<file path="src/rtl/seg_scan_pkg.sv">
// Shared code points and active-high segment decode for the multiplexed 7-segment scanner.
// Segment byte order is {a,b,c,d,e,f,g,dp} with a in bit 7.
package seg_scan_pkg;

   localparam logic [3:0] CODE_ZERO  = 4'h0;
   localparam logic [3:0] CODE_ONE   = 4'h1;
   localparam logic [3:0] CODE_TWO   = 4'h2;
   localparam logic [3:0] CODE_THREE = 4'h3;
   localparam logic [3:0] CODE_FOUR  = 4'h4;
   localparam logic [3:0] CODE_FIVE  = 4'h5;
   localparam logic [3:0] CODE_SIX   = 4'h6;
   localparam logic [3:0] CODE_SEVEN = 4'h7;
   localparam logic [3:0] CODE_EIGHT = 4'h8;
   localparam logic [3:0] CODE_NINE  = 4'h9;
   localparam logic [3:0] CODE_DP    = 4'hA;
   localparam logic [3:0] CODE_BLANK = 4'hB;
   localparam logic [3:0] CODE_MINUS = 4'hC;
   localparam logic [3:0] CODE_D     = 4'hD;
   localparam logic [3:0] CODE_L     = 4'hE;
   localparam logic [3:0] CODE_OFF   = 4'hF;

   localparam logic [7:0] SEG_TABLE [16] = '{
      8'hFC, 8'h60, 8'hDA, 8'hF2, 8'h66, 8'hB6, 8'hBE, 8'hE0,
      8'hFE, 8'hF6, 8'h01, 8'h00, 8'h02, 8'h7A, 8'h1C, 8'h00
   };

   function automatic logic [7:0] seg_decode(input logic [3:0] code);
      return SEG_TABLE[code];
   endfunction

endpackage

</file>
<file path="src/rtl/seg_scan_prescaler.sv">
// Digit-slot prescaler: counts 0..SCAN_DIV-1, flags the terminal count and the
// anti-ghost blank window at the start of each slot.
module seg_scan_prescaler #(
   parameter int SCAN_DIV  = 50000,
   parameter int BLANK_CYC = 16
) (
   input  logic clk,
   input  logic reset,
   output logic tick,
   output logic in_blank
);

   localparam int CW = (SCAN_DIV > 1) ? $clog2(SCAN_DIV) : 1;
   localparam logic [CW-1:0] CNT_LAST = CW'(SCAN_DIV - 1);

   logic [CW-1:0] cnt_q, cnt_d;

   assign tick = (cnt_q == CNT_LAST);

   always_comb begin
      cnt_d = tick ? '0 : cnt_q + 1'b1;
   end

   always_ff @(posedge clk or negedge reset) begin
      if (!reset) cnt_q <= '0;
      else        cnt_q <= cnt_d;
   end

   generate
      if (BLANK_CYC == 0) begin : g_no_blank
         assign in_blank = 1'b0;
      end else begin : g_blank
         localparam logic [CW-1:0] BLANK_LIM = CW'(BLANK_CYC);
         assign in_blank = (cnt_q < BLANK_LIM);
      end
   endgenerate

endmodule

</file>
<file path="src/rtl/seg_scan_ctrl.sv">
// Multiplexed 7-segment scanner: digit index, per-frame input shadow, leading-zero
// suppression and registered select/segment drive. Optional blink via SEG_BLINK_EN.
module seg_scan_ctrl
   import seg_scan_pkg::*;
#(
   parameter int DIGITS     = 8,
   parameter int SCAN_DIV   = 50000,
   parameter int BLANK_CYC  = 16,
   parameter int SEL_ACT_HI = 1,
   parameter int SEG_ACT_HI = 1
`ifdef SEG_BLINK_EN
   , parameter int BLINK_FRAMES = 64
`endif
) (
   input  logic                  clk,
   input  logic                  reset,
   input  logic [4*DIGITS-1:0]   disp_data,
   input  logic [DIGITS-1:0]     dp_mask,
   input  logic [DIGITS-1:0]     digit_en,
   input  logic                  lz_suppress,
`ifdef SEG_BLINK_EN
   input  logic [DIGITS-1:0]     blink_mask,
`endif
   output logic [DIGITS-1:0]     sel,
   output logic [7:0]            seg,
   output logic                  frame_done
);

   localparam int IW = (DIGITS > 1) ? $clog2(DIGITS) : 1;
   localparam logic [IW-1:0]     IDX_LAST = IW'(DIGITS - 1);
   localparam logic [DIGITS-1:0] SEL_IDLE = (SEL_ACT_HI != 0) ? '0 : '1;
   localparam logic [7:0]        SEG_IDLE = (SEG_ACT_HI != 0) ? 8'h00 : 8'hFF;

   logic tick, in_blank, last_slot, load, blink_blank;
   logic first_q;
   logic [IW-1:0]         idx_q, idx_d;
   logic [4*DIGITS-1:0]   sh_data_q, sh_data_d;
   logic [DIGITS-1:0]     sh_dp_q, sh_dp_d, sh_en_q, sh_en_d;
   logic [DIGITS-1:0]     lz_blank, sel_raw, sel_d, sel_q;
   logic [7:0]            seg_raw, seg_d, seg_q;
   logic [3:0]            cur_code;

   seg_scan_prescaler #(.SCAN_DIV(SCAN_DIV), .BLANK_CYC(BLANK_CYC)) u_presc (
      .clk      (clk),
      .reset    (reset),
      .tick     (tick),
      .in_blank (in_blank)
   );

   assign last_slot  = (idx_q == IDX_LAST);
   assign frame_done = tick & last_slot;
   // first_q makes the very first clock after reset capture the inputs
   assign load       = first_q | frame_done;

   always_comb begin
      idx_d     = idx_q;
      sh_data_d = sh_data_q;
      sh_dp_d   = sh_dp_q;
      sh_en_d   = sh_en_q;
      if (tick) idx_d = last_slot ? '0 : idx_q + 1'b1;
      if (load) begin
         sh_data_d = disp_data;
         sh_dp_d   = dp_mask;
         sh_en_d   = digit_en;
      end
   end

   always_ff @(posedge clk or negedge reset) begin
      if (!reset) begin
         first_q   <= 1'b1;
         idx_q     <= '0;
         sh_data_q <= '0;
         sh_dp_q   <= '0;
         sh_en_q   <= '0;
      end else begin
         first_q   <= 1'b0;
         idx_q     <= idx_d;
         sh_data_q <= sh_data_d;
         sh_dp_q   <= sh_dp_d;
         sh_en_q   <= sh_en_d;
      end
   end

`ifdef SEG_BLINK_EN
   localparam int FW = (BLINK_FRAMES > 1) ? $clog2(BLINK_FRAMES) : 1;
   localparam logic [FW-1:0] FRM_LAST = FW'(BLINK_FRAMES - 1);

   logic [DIGITS-1:0] sh_blink_q, sh_blink_d;
   logic [FW-1:0]     frm_q, frm_d;
   logic              phase_q, phase_d;

   always_comb begin
      sh_blink_d = load ? blink_mask : sh_blink_q;
      frm_d      = frm_q;
      phase_d    = phase_q;
      if (frame_done) begin
         if (frm_q == FRM_LAST) begin
            frm_d   = '0;
            phase_d = ~phase_q;
         end else begin
            frm_d = frm_q + 1'b1;
         end
      end
   end

   always_ff @(posedge clk or negedge reset) begin
      if (!reset) begin
         sh_blink_q <= '0;
         frm_q      <= '0;
         phase_q    <= 1'b0;
      end else begin
         sh_blink_q <= sh_blink_d;
         frm_q      <= frm_d;
         phase_q    <= phase_d;
      end
   end

   assign blink_blank = phase_q & sh_blink_q[idx_q];
`else
   assign blink_blank = 1'b0;
`endif

   // Walk from the most significant digit down; a disabled digit never ends suppression
   always_comb begin
      logic       higher_ok;
      logic [3:0] code_i;
      lz_blank  = '0;
      higher_ok = 1'b1;
      for (int i = DIGITS - 1; i >= 0; i--) begin
         code_i      = sh_data_q[4*i +: 4];
         lz_blank[i] = lz_suppress && (i != 0) && (code_i == CODE_ZERO) && higher_ok;
         higher_ok   = higher_ok && ((code_i == CODE_ZERO) || !sh_en_q[i]);
      end
   end

   always_comb begin
      cur_code = sh_data_q[{idx_q, 2'b00} +: 4];
      sel_raw  = DIGITS'(1) << idx_q;
      seg_raw  = seg_decode(cur_code) | {7'b0, sh_dp_q[idx_q]};
      if (!sh_en_q[idx_q] || lz_blank[idx_q] || blink_blank) seg_raw = 8'h00;
      if (in_blank) begin
         sel_raw = '0;
         seg_raw = 8'h00;
      end
      sel_d = (SEL_ACT_HI != 0) ? sel_raw : ~sel_raw;
      seg_d = (SEG_ACT_HI != 0) ? seg_raw : ~seg_raw;
   end

   always_ff @(posedge clk or negedge reset) begin
      if (!reset) begin
         sel_q <= SEL_IDLE;
         seg_q <= SEG_IDLE;
      end else begin
         sel_q <= sel_d;
         seg_q <= seg_d;
      end
   end

   assign sel = sel_q;
   assign seg = seg_q;

endmodule

</file>
<file path="config.mk">
export PLATFORM = asap7
export DESIGN_NAME = seg_scan_ctrl
export DESIGN_NICKNAME = d
export VERILOG_FILES = /design/src/rtl/seg_scan_pkg.sv /design/src/rtl/seg_scan_prescaler.sv /design/src/rtl/seg_scan_ctrl.sv
export SDC_FILE = /design/constraint.sdc
export NUM_CORES = 1
export LEC_CHECK = 0
export BUFFER_PORTS_ARGS = -buffer_cell BUFx2_ASAP7_75t_R
export CAP_MARGIN = 0
export CORE_ASPECT_RATIO = 1.2
export CORE_UTILIZATION = 58
export CORNER = BC
export CTS_CLUSTER_SIZE = 20
export DETAILED_ROUTE_END_ITERATION = 8
export PLACE_DENSITY = 0.91
export SLEW_MARGIN = 15
export SYNTH_ARGS = -nofsm -noshare
export SYNTH_HDL_FRONTEND = slang
export SYNTH_SLANG_ARGS = --single-unit
</file>
<file path="constraint.sdc">
# times in ps, capacitances in fF
create_clock -name clk -period 330 [get_ports clk]
set_input_delay 99 -clock clk [delete_from_list [all_inputs] [get_ports clk]]
set_output_delay 99 -clock clk [all_outputs]
set_load 0.5 [all_outputs]
</file>
== Word-level counts from Yosys, hierarchy flattened ==
Memory sizes are Yosys's and may differ from the RTL's.
Cells that the tools add are included.
Widths: inputs -> output; s select.
Word-level totals
  bits of input ports: 51
  register bits after elaboration: 84
  output and inout bits: 17
  ROM bits: 128
  logic and storage cells: 74
  memories: 1
Cells by class
  eq/ne operators: 2
  add/subtract/negate cells: 2
  bitwise logic cells: 4
  reductions and logical operators: 39
  $lt $le $gt $ge: 3
  shifts and indexed selects: 2
  mux-type cells: 13
Memory list
  (no name shown): depth 16, width 8, read ports 1, clocked after memory_dff 0, write ports 0, RTL line seg_scan_pkg.sv:28  | return SEG_TABLE[code];
Operators with widths (count)
  $mux 8: 5
  $shiftx 32x6->4: 1
  $logic_not 4->1: 7
  $logic_and 1x1->1: 18
  $add 16x1->16 const B: 1
  $eq 16x16->1 const B: 1
  $lt 16x5->1 const B: 1
  $mux 16: 1
  $bmux 1 s3: 3
  $or 8x1->8: 1
  $shl 1x3->8 const A: 1
  $logic_not 1->1: 7
  $logic_or 1x1->1: 7
  $ge 5x5->1 const B: 1
  $not 4->5: 1
  $lt 3x4->1 const B: 1
  $add 3x1->3 const B: 1
  $eq 3x3->1 const B: 1
  $mux 1: 3
  $mux 3: 1
  $and 1x1->1: 1
  $or 1x1->1: 1

== Logic depth before layout (Yosys ltp) ==
Gate-level depths: netlist of the first run.
  depth after elaboration: 13
  gate-level depth with buffers: 10
  depth with buffers taken out: 7

== By module ==
A second synthesis of the first run with hierarchy kept.
Second synthesis, totals
  cells, all modules: 419
  area total of the unflattened synthesis: 62.869 sq um
Modules (own cells, without submodules)
  seg_scan_ctrl: instances 1, cells an instance 356, sequential area each 25.777 sq um, area an instance 51.686 sq um
  seg_scan_prescaler: instances 1, cells an instance 63, sequential area each 6.065 sq um, area an instance 11.183 sq um

== Worst setup path after synthesis of the first run ==
No wires, ideal clock.
  path kind: flip-flop to flip-flop
  start point: register u_presc.cnt_q[0]
  end point: register u_presc.cnt_q[14]
  slack: 54.7 ps
  data required time: 315.3 ps
  path buffers: 0
  period minus slack after synthesis: 275.3 ps
  setup time: 14.7 ps
  cell stages (with the launch flop): 8
  data arrival time: 260.7 ps
  path through: DFFASRHQNx1 OR4x1 OR4x1 OR4x1 OR4x1 OR2x2 XOR2x2 AND2x2
Between the ends
  longest elaborated chain between the ends: 2
  elaborated cells between the ends (all ways): 3
  classes of those cells: add/sub (1); eq/ne (1); mux (1)
Ends and longest elaborated chain
  start, declared: RTL line seg_scan_prescaler.sv:16  | logic [CW-1:0] cnt_q, cnt_d;
  start signal, assigned: RTL line seg_scan_prescaler.sv:26  | else cnt_q <= cnt_d;
  $add 16x1->16 or $eq 16x16->1 (tied branches): RTL line seg_scan_prescaler.sv:21, seg_scan_prescaler.sv:18
  $mux 16 (*): RTL line seg_scan_prescaler.sv:21  | cnt_d = tick ? '0 : cnt_q + 1'b1;
  via u_presc.cnt_d[14]: RTL line seg_scan_prescaler.sv:16
The timed path passes the listed nets; every way through them passes the cells marked *.
A chain may end at the register's enable or synchronous reset.

== Final worst setup path of the first run ==
  start point: register u_presc.cnt_q[10]
  end point: output port frame_done
Between the ends
  longest elaborated chain between the ends: 2
Ends and longest elaborated chain
  $eq 16x16->1: RTL line seg_scan_prescaler.sv:18  | assign tick = (cnt_q == CNT_LAST);
  $and 1x1->1: RTL line seg_scan_ctrl.sv:51  | assign frame_done = tick & last_slot;
  end, declared: RTL line seg_scan_ctrl.sv:26  | output logic frame_done
Every way passes these cells.

==> results.py, run 1 <==
metrics = {
    "run_status": {
        "status": "finished, final reports clean",
    },
    "clocking": {
        "ctsRootBufferMaster": "BUFx4",
        "htree_levels": 3,
        "hold_buffers": 0,
        "cts_buffers": 9,
        "cts_sinks": 84,
        "cts_buffer_depth": 2,
        "clk_latency_ps": 48,
        "clk_pin_slew_ps": 19,
        "cts_tree": "built",
    },
    "synthesis": {
        "yosysSeqAreaShare": 0.5060,
        "avgSynthCellArea_um2": 0.1457,
        "ys.flop_type": "DFFASRHQNx1",
        "synth_area_um2": 62.93,
        "synth-seq-cells": 84,
        "ys_types": 32,
        "synthCells": 432,
        "ys_async_sr_fraction": 1.000,
        "ys_warn_count": 1,
    },
    "die": {
        "die_y_um": 13.41,
        "die_area_um2": 154.3,
        "start_util": 0.6015,
        "io_pins": 68,
        "die_w_um": 11.51,
        "rows": 41,
        "fp.coreArea_um2": 104.6,
    },
    "grt": {
        "grt_max_degree": 56,
        "grt_pass1_wl_um": 1924,
        "track_usage": 0.09591,
        "grt_pass1_vias": 4185,
        "grt_overflow_total": 0,
    },
    "finish": {
        "nets": 638,
        "final.fill_count": 512,
        "layout_common_cells": "DFFASRHQNx1 (84), TIEHIx1 (84), BUFx2 (68), AO21x1 (55), INVx1 (43)",
        "area_growth_syn_to_layout_pct": 20.69,
        "fin_util": 0.7260,
        "n_antenna_cell": 0,
        "drive_gt1_frac": 0.2990,
    },
    "sta": {
        "totalNegativeSetupSlack_ps": 0,
        "slew_headroom": 0.6658,
        "rsz0062_at_grt": "false",
        "clock_skew_ps": 3.041,
        "final_max_slew_viol_count": 0,
        "setup_viol": 0,
        "max_freq_ghz": 3.090,
        "tightest_slew_ps": 106.9,
        "hold_viol": 0,
        "finalCriticalPeriod_ps": 323.6,
        "final.period_utilization": 0.9806,
    },
    "worst_setup_path": {
        "end_kind": "output pin",
        "crit_fanout": 3,
        "slowest_delay_ps": 46,
        "crit_chain": "AND5x1 -> NAND3x1 -> OR4x1 -> OR3x2 -> INVx1 -> BUFx2",
        "critPathLaunchType": "flip-flop",
        "crit_slowest_cell": "DFFASRHQNx1",
        "cp_data_arrival_time_ps": 225,
        "crit_type": "reg -> out",
        "worstPathRequired_ps": 231,
    },
    "run": {
        "cap_violations": 0,
    },
    "route": {
        "drtPass1Iterations": 4,
        "drc": 0,
        "ant_nets": 0,
        "vias": 4448,
        "route.detailed.wl_per_inst_um": 1.760,
        "viasPerCell": 6.599,
        "routed_wl_um": 1186,
        "drtIter0Drc": 107,
    },
    "placed_design": {
        "io_buffers": 67,
        "dpl.hpwl_um": 888,
        "gp_congestion": 0.5995,
    },
    "power_and_ir_drop": {
        "leakagePower_nw": 36.77,
        "ir_drop_v": 0.004408,
        "powerDensity_nw_per_um2": 9566,
        "power_mw": 0.7265,
    },
    "min_path": {
        "hp-class": "reg -> reg",
    },
}
metrics by stage:
step                std cells  instance area [µm²]  hold WS [ps]  worst slack, ps
floorplan                 515                66.56         42.97            54.67
global placement          647                72.94         44.57            48.81
detailed placement        647                72.94         46.27            44.26
CTS                       666                75.23         46.75           0.1422
global route              674                75.95         48.74            1.312
finish                    674                75.95         48.65            6.396
sequential cells by signal, indices dropped and copies added, names as in the netlist:
| signal | count |
|---|---|
| sh_data_q | 32 |
| u_presc.cnt_q | 16 |
| seg | 8 |
| sel | 8 |
| sh_dp_q | 8 |
| sh_en_q | 8 |
| idx_q | 3 |
| first_q | 1 |
path summary, 6_finish.rpt:
kind                                         from           endpoint  slack [ps]  depth (start not counted)
worst max-delay path            u_presc.cnt_q[10]         frame_done           6                          6
worst min-delay path             u_presc.cnt_q[0]   u_presc.cnt_q[0]          49                          1
worst max register to register           idx_q[1]             seg[4]          49                          8
worst min register to register   u_presc.cnt_q[0]   u_presc.cnt_q[0]          49                          1
max in group asynchronous                   reset         sh_dp_q[2]         192                          2
min in group asynchronous                   reset  u_presc.cnt_q[13]          62                          1
worst max-delay path: cells and delay by family, from the launching register on:
kind | cells | cell delay, ps
buffers and inverters | 2 | 21
DFF | 1 | 46
and+or+nand+nor | 4 | 108
metal layers:
layer | share of wire | wire length, µm | GRT usage | vias to the layer above
M4 | 0.11 | 126 | 0.03036 | 57
M1 | - | - | - | 1698
M6 | 0 | 0 | 0 | 0
M5 | 0.053 | 63 | 0.03961 | 0
M2 | 0.32 | 382 | 0.1987 | 2384
M7 | 0 | 0 | 0 | -
M3 | 0.52 | 614 | 0.2025 | 309
layout make-up:
class,instances,area (µm²),share of cell area
tap,82,2.391,0.03148
clock inverter,2,0.1458,0.001920
sequential,84,31.84,0.4193
clock buffer,14,1.866,0.02457
multi-input combinational,278,27.38,0.3605
inverter,43,1.881,0.02476
tie,85,3.718,0.04895
timing repair buffer,86,6.721,0.08850
cells in the mapped netlist, types with 2 or more instances:
cell	n	area share
AND2x2	19	0.026
AND3x1	39	0.054
AND4x1	7	0.011
AND5x1	3	0.0056
AO21x1	55	0.076
AO221x1	2	0.0046
AO32x1	2	0.0037
BUFx2	25	0.029
DFFASRHQNx1	84	0.51
INVx1	43	0.030
NAND2x1	34	0.047
NOR2x1	32	0.044
OA211x2	22	0.041
OA21x2	11	0.018
OA222x2	2	0.0056
OAI21x1	6	0.011
OR2x2	4	0.0056
OR3x1	14	0.019
OR4x1	6	0.0097
XNOR2x2	3	0.0076
XOR2x2	8	0.020
kinds of logic (layout without fill, tap and decap cells):
family          count (synthesis)  after routing  synth area share
xor+xnor                       11             11           0.02804
other cells                     2             85          0.001390
simple gates                  160            160            0.2285
buf+inv                        68            145           0.05885
compound gates                107            107            0.1772
flops                          84             84            0.5060
power by group:
group          internal, mW  switching, mW  total, mW
Sequential            0.300         0.0188      0.319
Clock                 0.147          0.130      0.276
Combinational        0.0649         0.0666      0.132
Total                 0.512          0.215      0.727
timing repair:
item | CTS | global route
setup endpoints to repair | 1 | 1
resized for setup | 1 | 1
gates cloned | 0 | 0
setup buffers | 3 | 8
(Power assumes the default switching activity.)
==> run 2, diff against run 1 <==
--- a/config.mk
+++ b/config.mk
@@ -8,11 +8,12 @@
 export BUFFER_PORTS_ARGS = -buffer_cell BUFx2_ASAP7_75t_R
 export CAP_MARGIN = 0
 export CORE_ASPECT_RATIO = 1.2
-export CORE_UTILIZATION = 58
+export CORE_UTILIZATION = 60
 export CORNER = BC
+export CTS_CLUSTER_DIAMETER = 30
 export CTS_CLUSTER_SIZE = 20
 export DETAILED_ROUTE_END_ITERATION = 8
-export PLACE_DENSITY = 0.91
+export PLACE_DENSITY = 0.93
 export SLEW_MARGIN = 15
 export SYNTH_ARGS = -nofsm -noshare
 export SYNTH_HDL_FRONTEND = slang
==> constraint.sdc (replaced) <==
# times in ps, capacitances in fF
create_clock -name clk -period 400 [get_ports clk]
set_input_delay 120 -clock clk [delete_from_list [all_inputs] [get_ports clk]]
set_output_delay 120 -clock clk [all_outputs]
set_load 10 [all_outputs]
==> run 2 against run 1 <==
Largest cell class unchanged; design area fell by 1.8%; register-to-register slack improved by 52 ps; sequential share of layout area rose by 0.77 points; critical path type unchanged; first-iteration DRC count grew 34%; highest routed layer unchanged.
==> results.py, run 2 (synthesis gave the netlist of run 1 again) <==
metrics = {
    "run_status": {
        "status": "finished, final reports clean",
    },
    "worst_setup_path": {
        "crit_slowest_cell": "DFFASRHQNx1",
        "critPathLaunchType": "flip-flop",
        "r2r-start": "idx_q[1]",
        "slowest_delay_ps": 57,
        "cp_num_buf_inv": 2,
        "crit_path_start": "u_presc.cnt_q[0]",
        "cpMostUsedCell": "OR4x1",
        "worstPathRequired_ps": 280,
        "critical-path-top-delay-family": "simple AND/OR/NAND/NOR gates",
        "crit_fanout": 6,
        "crit_type": "reg -> out",
        "crit_chain": "OR4x1 -> OR4x1 -> OR3x1 -> INVx1 -> BUFx2",
        "cp_data_arrival_time_ps": 251,
        "end_kind": "output pin",
    },
    "clocking": {
        "clk_pin_slew_ps": 18,
        "cts.repair.resized": 0,
        "cts_buffer_depth": 2,
        "cts_sinks": 84,
        "ctsRootBufferMaster": "BUFx4",
        "postCtsSetupRepairBufs": 0,
        "cts_tree": "built",
        "htree_levels": 3,
        "hold_buffers": 0,
        "cts_buffers": 9,
        "clk_latency_ps": 48,
    },
    "run": {
        "cap_violations": 0,
    },
    "route": {
        "route.detailed.wl_per_inst_um": 1.797,
        "wl_m4_um": 130,
        "routed_wl_um": 1184,
        "ant_nets": 0,
        "drtIter0Drc": 143,
        "m3_length_um": 635,
        "drc": 0,
        "viasPerCell": 6.657,
        "m2Wirelength_um": 342,
        "vias": 4387,
        "drtPass1Iterations": 4,
    },
    "grt": {
        "track_usage": 0.1022,
        "grt_pass1_vias": 4291,
        "grt_max_degree": 65,
        "grt_overflow_total": 0,
        "grt_pass1_wl_um": 1952,
    },
    "power_and_ir_drop": {
        "powerDensity_nw_per_um2": 8083,
        "leakagePower_nw": 34.53,
        "combPwrFrac": 0.200,
        "clock_power_share": 0.363,
        "ir_drop_v": 0.003204,
        "p_int_mw": 0.4198,
        "power_switching_mw": 0.1830,
        "power_switching_share": 0.3035,
        "seqPwrFrac": 0.437,
    },
    "die": {
        "fp.coreArea_um2": 102.8,
        "die_w_um": 11.35,
        "start_util": 0.6120,
        "io_pins": 68,
        "rows": 41,
        "die_y_um": 13.22,
        "die_area_um2": 150.0,
    },
    "placed_design": {
        "gp_congestion": 0.5898,
        "dp_slack_ps": 84.54,
        "io_buffers": 67,
        "dpl.hpwl_um": 896.5,
        "dp_cells": 645,
    },
    "sta": {
        "hold_viol": 0,
        "max_freq_ghz": 2.697,
        "totalNegativeSetupSlack_ps": 0,
        "timing.hold.ws_ps": 44.09,
        "finalCriticalPeriod_ps": 370.8,
        "clock_skew_ps": 3.453,
        "setup_viol": 0,
        "tightest_slew_ps": 119.3,
        "slew_headroom": 0.6273,
        "final_max_slew_viol_count": 0,
        "worst_slack_ps": 29.20,
        "final.period_utilization": 0.9270,
        "rsz0062_at_grt": "false",
    },
    "finish": {
        "final_cells": 659,
        "final.fill_count": 486,
        "nets": 625,
        "largest_reg_flops": 32,
        "multi_input_area_um2": 27.35,
        "regArea_um2": 31.84,
        "drive_gt1_frac": 0.2773,
        "area_growth_syn_to_layout_pct": 18.51,
        "layout_common_cells": "DFFASRHQNx1 (84), TIEHIx1 (84), BUFx2 (68), AO21x1 (55), INVx1 (43)",
        "n_antenna_cell": 0,
        "largest_register": "sh_data_q",
        "top_regs": "sh_data_q (32), u_presc.cnt_q (16)",
    },
    "min_path": {
        "hp-class": "reg -> reg",
        "hp-start": "u_presc.cnt_q[0]",
    },
}
-- run 2: final timing paths --
path / to / slack, ps / depth (start not counted)
min reg2reg: u_presc.cnt_q[0] / 44 / 0
min: u_presc.cnt_q[0] / 44 / 0
max in group asynchronous: sh_en_q[2] / 242 / 2
max: frame_done / 29 / 5
min in group asynchronous: sh_dp_q[1] / 78 / 1
max reg2reg: seg[4] / 101 / 8
-- run 2: per-stage QoR --
step	utilization	total power [mW]	instance area [µm²]
after detailed placement	0.7072	0.3889	72.71
after CTS	0.7253	0.6027	74.58
after global routing	0.7253	0.6196	74.58
after floorplan	-	0.3594	66.56
final	0.7253	0.6028	74.58
after global placement	0.7072	0.3868	72.71
-- run 2: power groups by stage --
| stage | clock network (mW) | logic [mW] | registers, mW |
|---|---|---|---|
| global placement | 0 | 0.118 | 0.269 |
| detailed placement | 0 | 0.119 | 0.270 |
| CTS | 0.219 | 0.120 | 0.264 |
| global route | 0.229 | 0.126 | 0.264 |
| floorplan | 0 | 0.0924 | 0.267 |
| finish | 0.219 | 0.121 | 0.264 |
-- run 2: layer usage --
| metal | global-route usage | part of all wire | up-vias |
|---|---|---|---|
| M1 | - | - | 1670 |
| M2 | 0.2020 | 0.29 | 2326 |
| M3 | 0.2172 | 0.54 | 325 |
| M4 | 0.03200 | 0.11 | 66 |
| M5 | 0.05095 | 0.064 | 0 |
| M6 | 0 | 0 | 0 |
| M7 | 0 | 0 | - |
-- run 2: area by class of cell --
cell class,count,share of cell area
clock buffers,14,0.02502
inverters,43,0.02522
multi-input cells,278,0.3668
flip-flops and latches,84,0.4270
well taps,82,0.03206
tie cells,85,0.04985
repair buffers,73,0.07410
==> run 3, diff against run 2 <==
--- a/config.mk
+++ b/config.mk
@@ -5,6 +5,7 @@
 export SDC_FILE = /design/constraint.sdc
 export NUM_CORES = 1
 export LEC_CHECK = 0
+export ABC_AREA = 1
 export BUFFER_PORTS_ARGS = -buffer_cell BUFx2_ASAP7_75t_R
 export CAP_MARGIN = 0
 export CORE_ASPECT_RATIO = 1.2
@@ -13,8 +14,7 @@
 export CTS_CLUSTER_DIAMETER = 30
 export CTS_CLUSTER_SIZE = 20
 export DETAILED_ROUTE_END_ITERATION = 8
-export PLACE_DENSITY = 0.93
-export SLEW_MARGIN = 15
+export PLACE_DENSITY = 0.92
 export SYNTH_ARGS = -nofsm -noshare
 export SYNTH_HDL_FRONTEND = slang
 export SYNTH_SLANG_ARGS = --single-unit
==> run 3 against run 2 <==
Critical endpoint unchanged; clock-buffer cell count down 1; hold slack worse by 2.8 ps; maximum frequency up 6.2%.
==> results.py, run 3 <==
metrics = {
    "sta": {
        "worst_slack_ps": 50.97,
        "final.period_utilization": 0.8726,
        "clock_skew_ps": 4.207,
        "tightest_slew_ps": 125.1,
        "setup_viol": 0,
        "final_max_slew_viol_count": 0,
        "slew_headroom": 0.6090,
        "finalCriticalPeriod_ps": 349.0,
        "hold_viol": 0,
        "max_freq_ghz": 2.865,
        "totalNegativeSetupSlack_ps": 0,
        "rsz0062_at_grt": "false",
    },
    "synthesis": {
        "synth-seq-cells": 84,
        "yosysTopAreaCellShare": 0.4208,
        "avgSynthCellArea_um2": 0.1337,
        "synthTopCellsByArea": "DFFASRHQNx1 (42%), OAI21x1 (12%), NAND2x1 (9.7%)",
        "synth_area_um2": 75.67,
        "yosys.area.top_type": "DFFASRHQNx1",
        "ys.flop_type": "DFFASRHQNx1",
        "synthTopCellsByCount": "INVx1 (127), DFFASRHQNx1 (84), NAND2x1 (84)",
        "synthCells": 566,
        "ys_async_sr_fraction": 1.000,
        "synth.most_common_cell": "INVx1",
        "ys_types": 30,
        "yosysSeqAreaShare": 0.4208,
        "ys_warn_count": 1,
    },
    "die": {
        "die_area_um2": 175.2,
        "rows": 45,
        "fp.coreArea_um2": 124.0,
        "start_util": 0.6102,
        "die_w_um": 12.25,
        "io_pins": 68,
        "die_y_um": 14.30,
    },
    "clocking": {
        "cts_sinks": 84,
        "cts.repair.resized": 0,
        "clk_pin_slew_ps": 20,
        "hold_buffers": 0,
        "postCtsSetupRepairBufs": 0,
        "cts_buffer_depth": 2,
        "ctsRootBufferMaster": "BUFx4",
        "cts_tree": "built",
        "htree_levels": 3,
        "clk_latency_ps": 49,
        "cts_buffers": 9,
    },
    "power_and_ir_drop": {
        "power_mw": 0.6367,
        "power_switching_share": 0.3535,
        "leakagePower_nw": 39.86,
        "clock_power_share": 0.345,
        "p_int_mw": 0.4116,
        "combPwrFrac": 0.241,
        "power_switching_mw": 0.2251,
        "powerDensity_nw_per_um2": 7303,
        "ir_drop_v": 0.002912,
        "seqPwrFrac": 0.413,
    },
    "worst_setup_path": {
        "rrSetupSlack_ps": 103,
        "crit_fanout": 4,
        "cp_data_arrival_time_ps": 229,
        "crit_type": "reg -> out",
        "crit_slowest_cell": "DFFASRHQNx1",
        "crit_path_start": "u_presc.cnt_q[0]",
        "r2r-start": "u_presc.cnt_q[0]",
        "critPathLaunchType": "flip-flop",
        "r2r_end": "sh_data_q[16]",
        "critical-path-top-delay-family": "simple AND/OR/NAND/NOR gates",
        "slowest_delay_ps": 56,
        "cp_num_buf_inv": 3,
        "crit_end": "frame_done",
        "worstPathRequired_ps": 280,
        "crit_chain": "NOR2x1 -> NAND3x1 -> INVx1 -> NAND3x1 -> INVx1 -> AND4x1 -> BUFx2",
        "r2r_cells": 9,
        "end_kind": "output pin",
        "path_depth": 7,
    },
    "finish": {
        "layout_common_cells": "INVx1 (127), NAND2x1 (84), DFFASRHQNx1 (84), TIEHIx1 (84), OAI21x1 (80)",
        "nets": 768,
        "largest_reg_flops": 32,
        "top_regs": "sh_data_q (32), u_presc.cnt_q (16)",
        "drive_gt1_frac": 0.1983,
        "n_antenna_cell": 0,
        "area_growth_syn_to_layout_pct": 15.22,
        "final_common_cell": "INVx1",
        "largest_register": "sh_data_q",
    },
    "route": {
        "m3_length_um": 684,
        "routed_wl_um": 1265,
        "drtPass1Iterations": 4,
        "route.detailed.wl_per_inst_um": 1.560,
        "drc": 0,
        "m2Wirelength_um": 407,
        "drtIter0Drc": 79,
        "wl_m4_um": 122,
        "ant_nets": 0,
        "vias": 4807,
        "viasPerCell": 5.927,
    },
    "placed_design": {
        "io_buffers": 67,
        "dp_slack_ps": 105.0,
        "gp_congestion": 0.5677,
        "dpl.hpwl_um": 988.8,
    },
    "min_path": {
        "hp-class": "reg -> reg",
    },
    "grt": {
        "grt_max_degree": 34,
        "grt_overflow_total": 0,
        "grt_pass1_vias": 4740,
        "track_usage": 0.09305,
        "grt_pass1_wl_um": 2156,
    },
    "run": {
        "cap_violations": 0,
    },
    "run_status": {
        "status": "finished, final reports clean",
    },
}
[run 3: cell type report]
class                   count  area [µm²]
clock buffers              13       1.735
fillers                   610       36.81
clock inverters             2      0.1750
tie cells                  85       3.718
inverters                 133       6.007
repair buffers             78       6.022
multi-input cells         326       35.06
flip-flops and latches     84       31.84
well taps                  90       2.624
[run 3: logic make-up (layout without fill, tap and decap cells)]
kind of cell | after synthesis | count (layout) | share of synthesized area
compound gates | 124 | 124 | 0.1921
xor+xnor | 11 | 11 | 0.02351
buf+inv | 154 | 226 | 0.1146
flops | 84 | 84 | 0.4208
other cells | 2 | 85 | 0.001156
simple gates | 191 | 191 | 0.2478
[run 3: power groups by stage]
stage	logic, mW	clock network (mW)	registers (mW)
floorplan	0.127	0	0.267
global placement	0.151	0	0.269
detailed placement	0.153	0	0.270
CTS	0.154	0.221	0.263
global route	0.162	0.229	0.264
finish	0.154	0.220	0.263
[run 3: how the worst min path moves through the flow]
stage | start | end | slack [ps] | cells past startpoint
4_1_cts | u_presc.cnt_q[0] | u_presc.cnt_q[0] | 41 | 0
3_3_place_gp | u_presc.cnt_q[0] | u_presc.cnt_q[0] | 43 | 0
5_1_grt | u_presc.cnt_q[0] | u_presc.cnt_q[0] | 43 | 0
3_5_place_dp | u_presc.cnt_q[0] | u_presc.cnt_q[0] | 44 | 0
6_report | u_presc.cnt_q[0] | u_presc.cnt_q[0] | 41 | 0
2_1_floorplan | u_presc.cnt_q[0] | u_presc.cnt_q[0] | 41 | 0
[run 3: stage by stage]
step,hold WS (ps),utilization,std cells,area (µm²)
floorplan,41.43,-,649,79.30
global placement,42.88,0.6877,796,85.28
detailed placement,44.08,0.6877,796,85.28
CTS,41.28,0.7031,811,87.19
global route,42.72,0.7031,811,87.19
finish,41.28,0.7031,811,87.19
[run 3: worst reg2reg max path: stages, from the launching register on]
cell         delay (ps)
DFFASRHQNx1          56
NOR2x1               21
NAND3x1              22
INVx1                14
NAND3x1              17
BUFx3                26
OA21x2               65
BUFx3                43
NAND2x1              13
OAI21x1               7
[run 3: layer usage]
| metal | part of all wire | GRT usage |
|---|---|---|
| M7 | 0 | 0 |
| M6 | 0 | 0 |
| M5 | 0.040 | 0.02997 |
| M2 | 0.32 | 0.2007 |
| M3 | 0.54 | 0.1970 |
| M4 | 0.096 | 0.02472 |
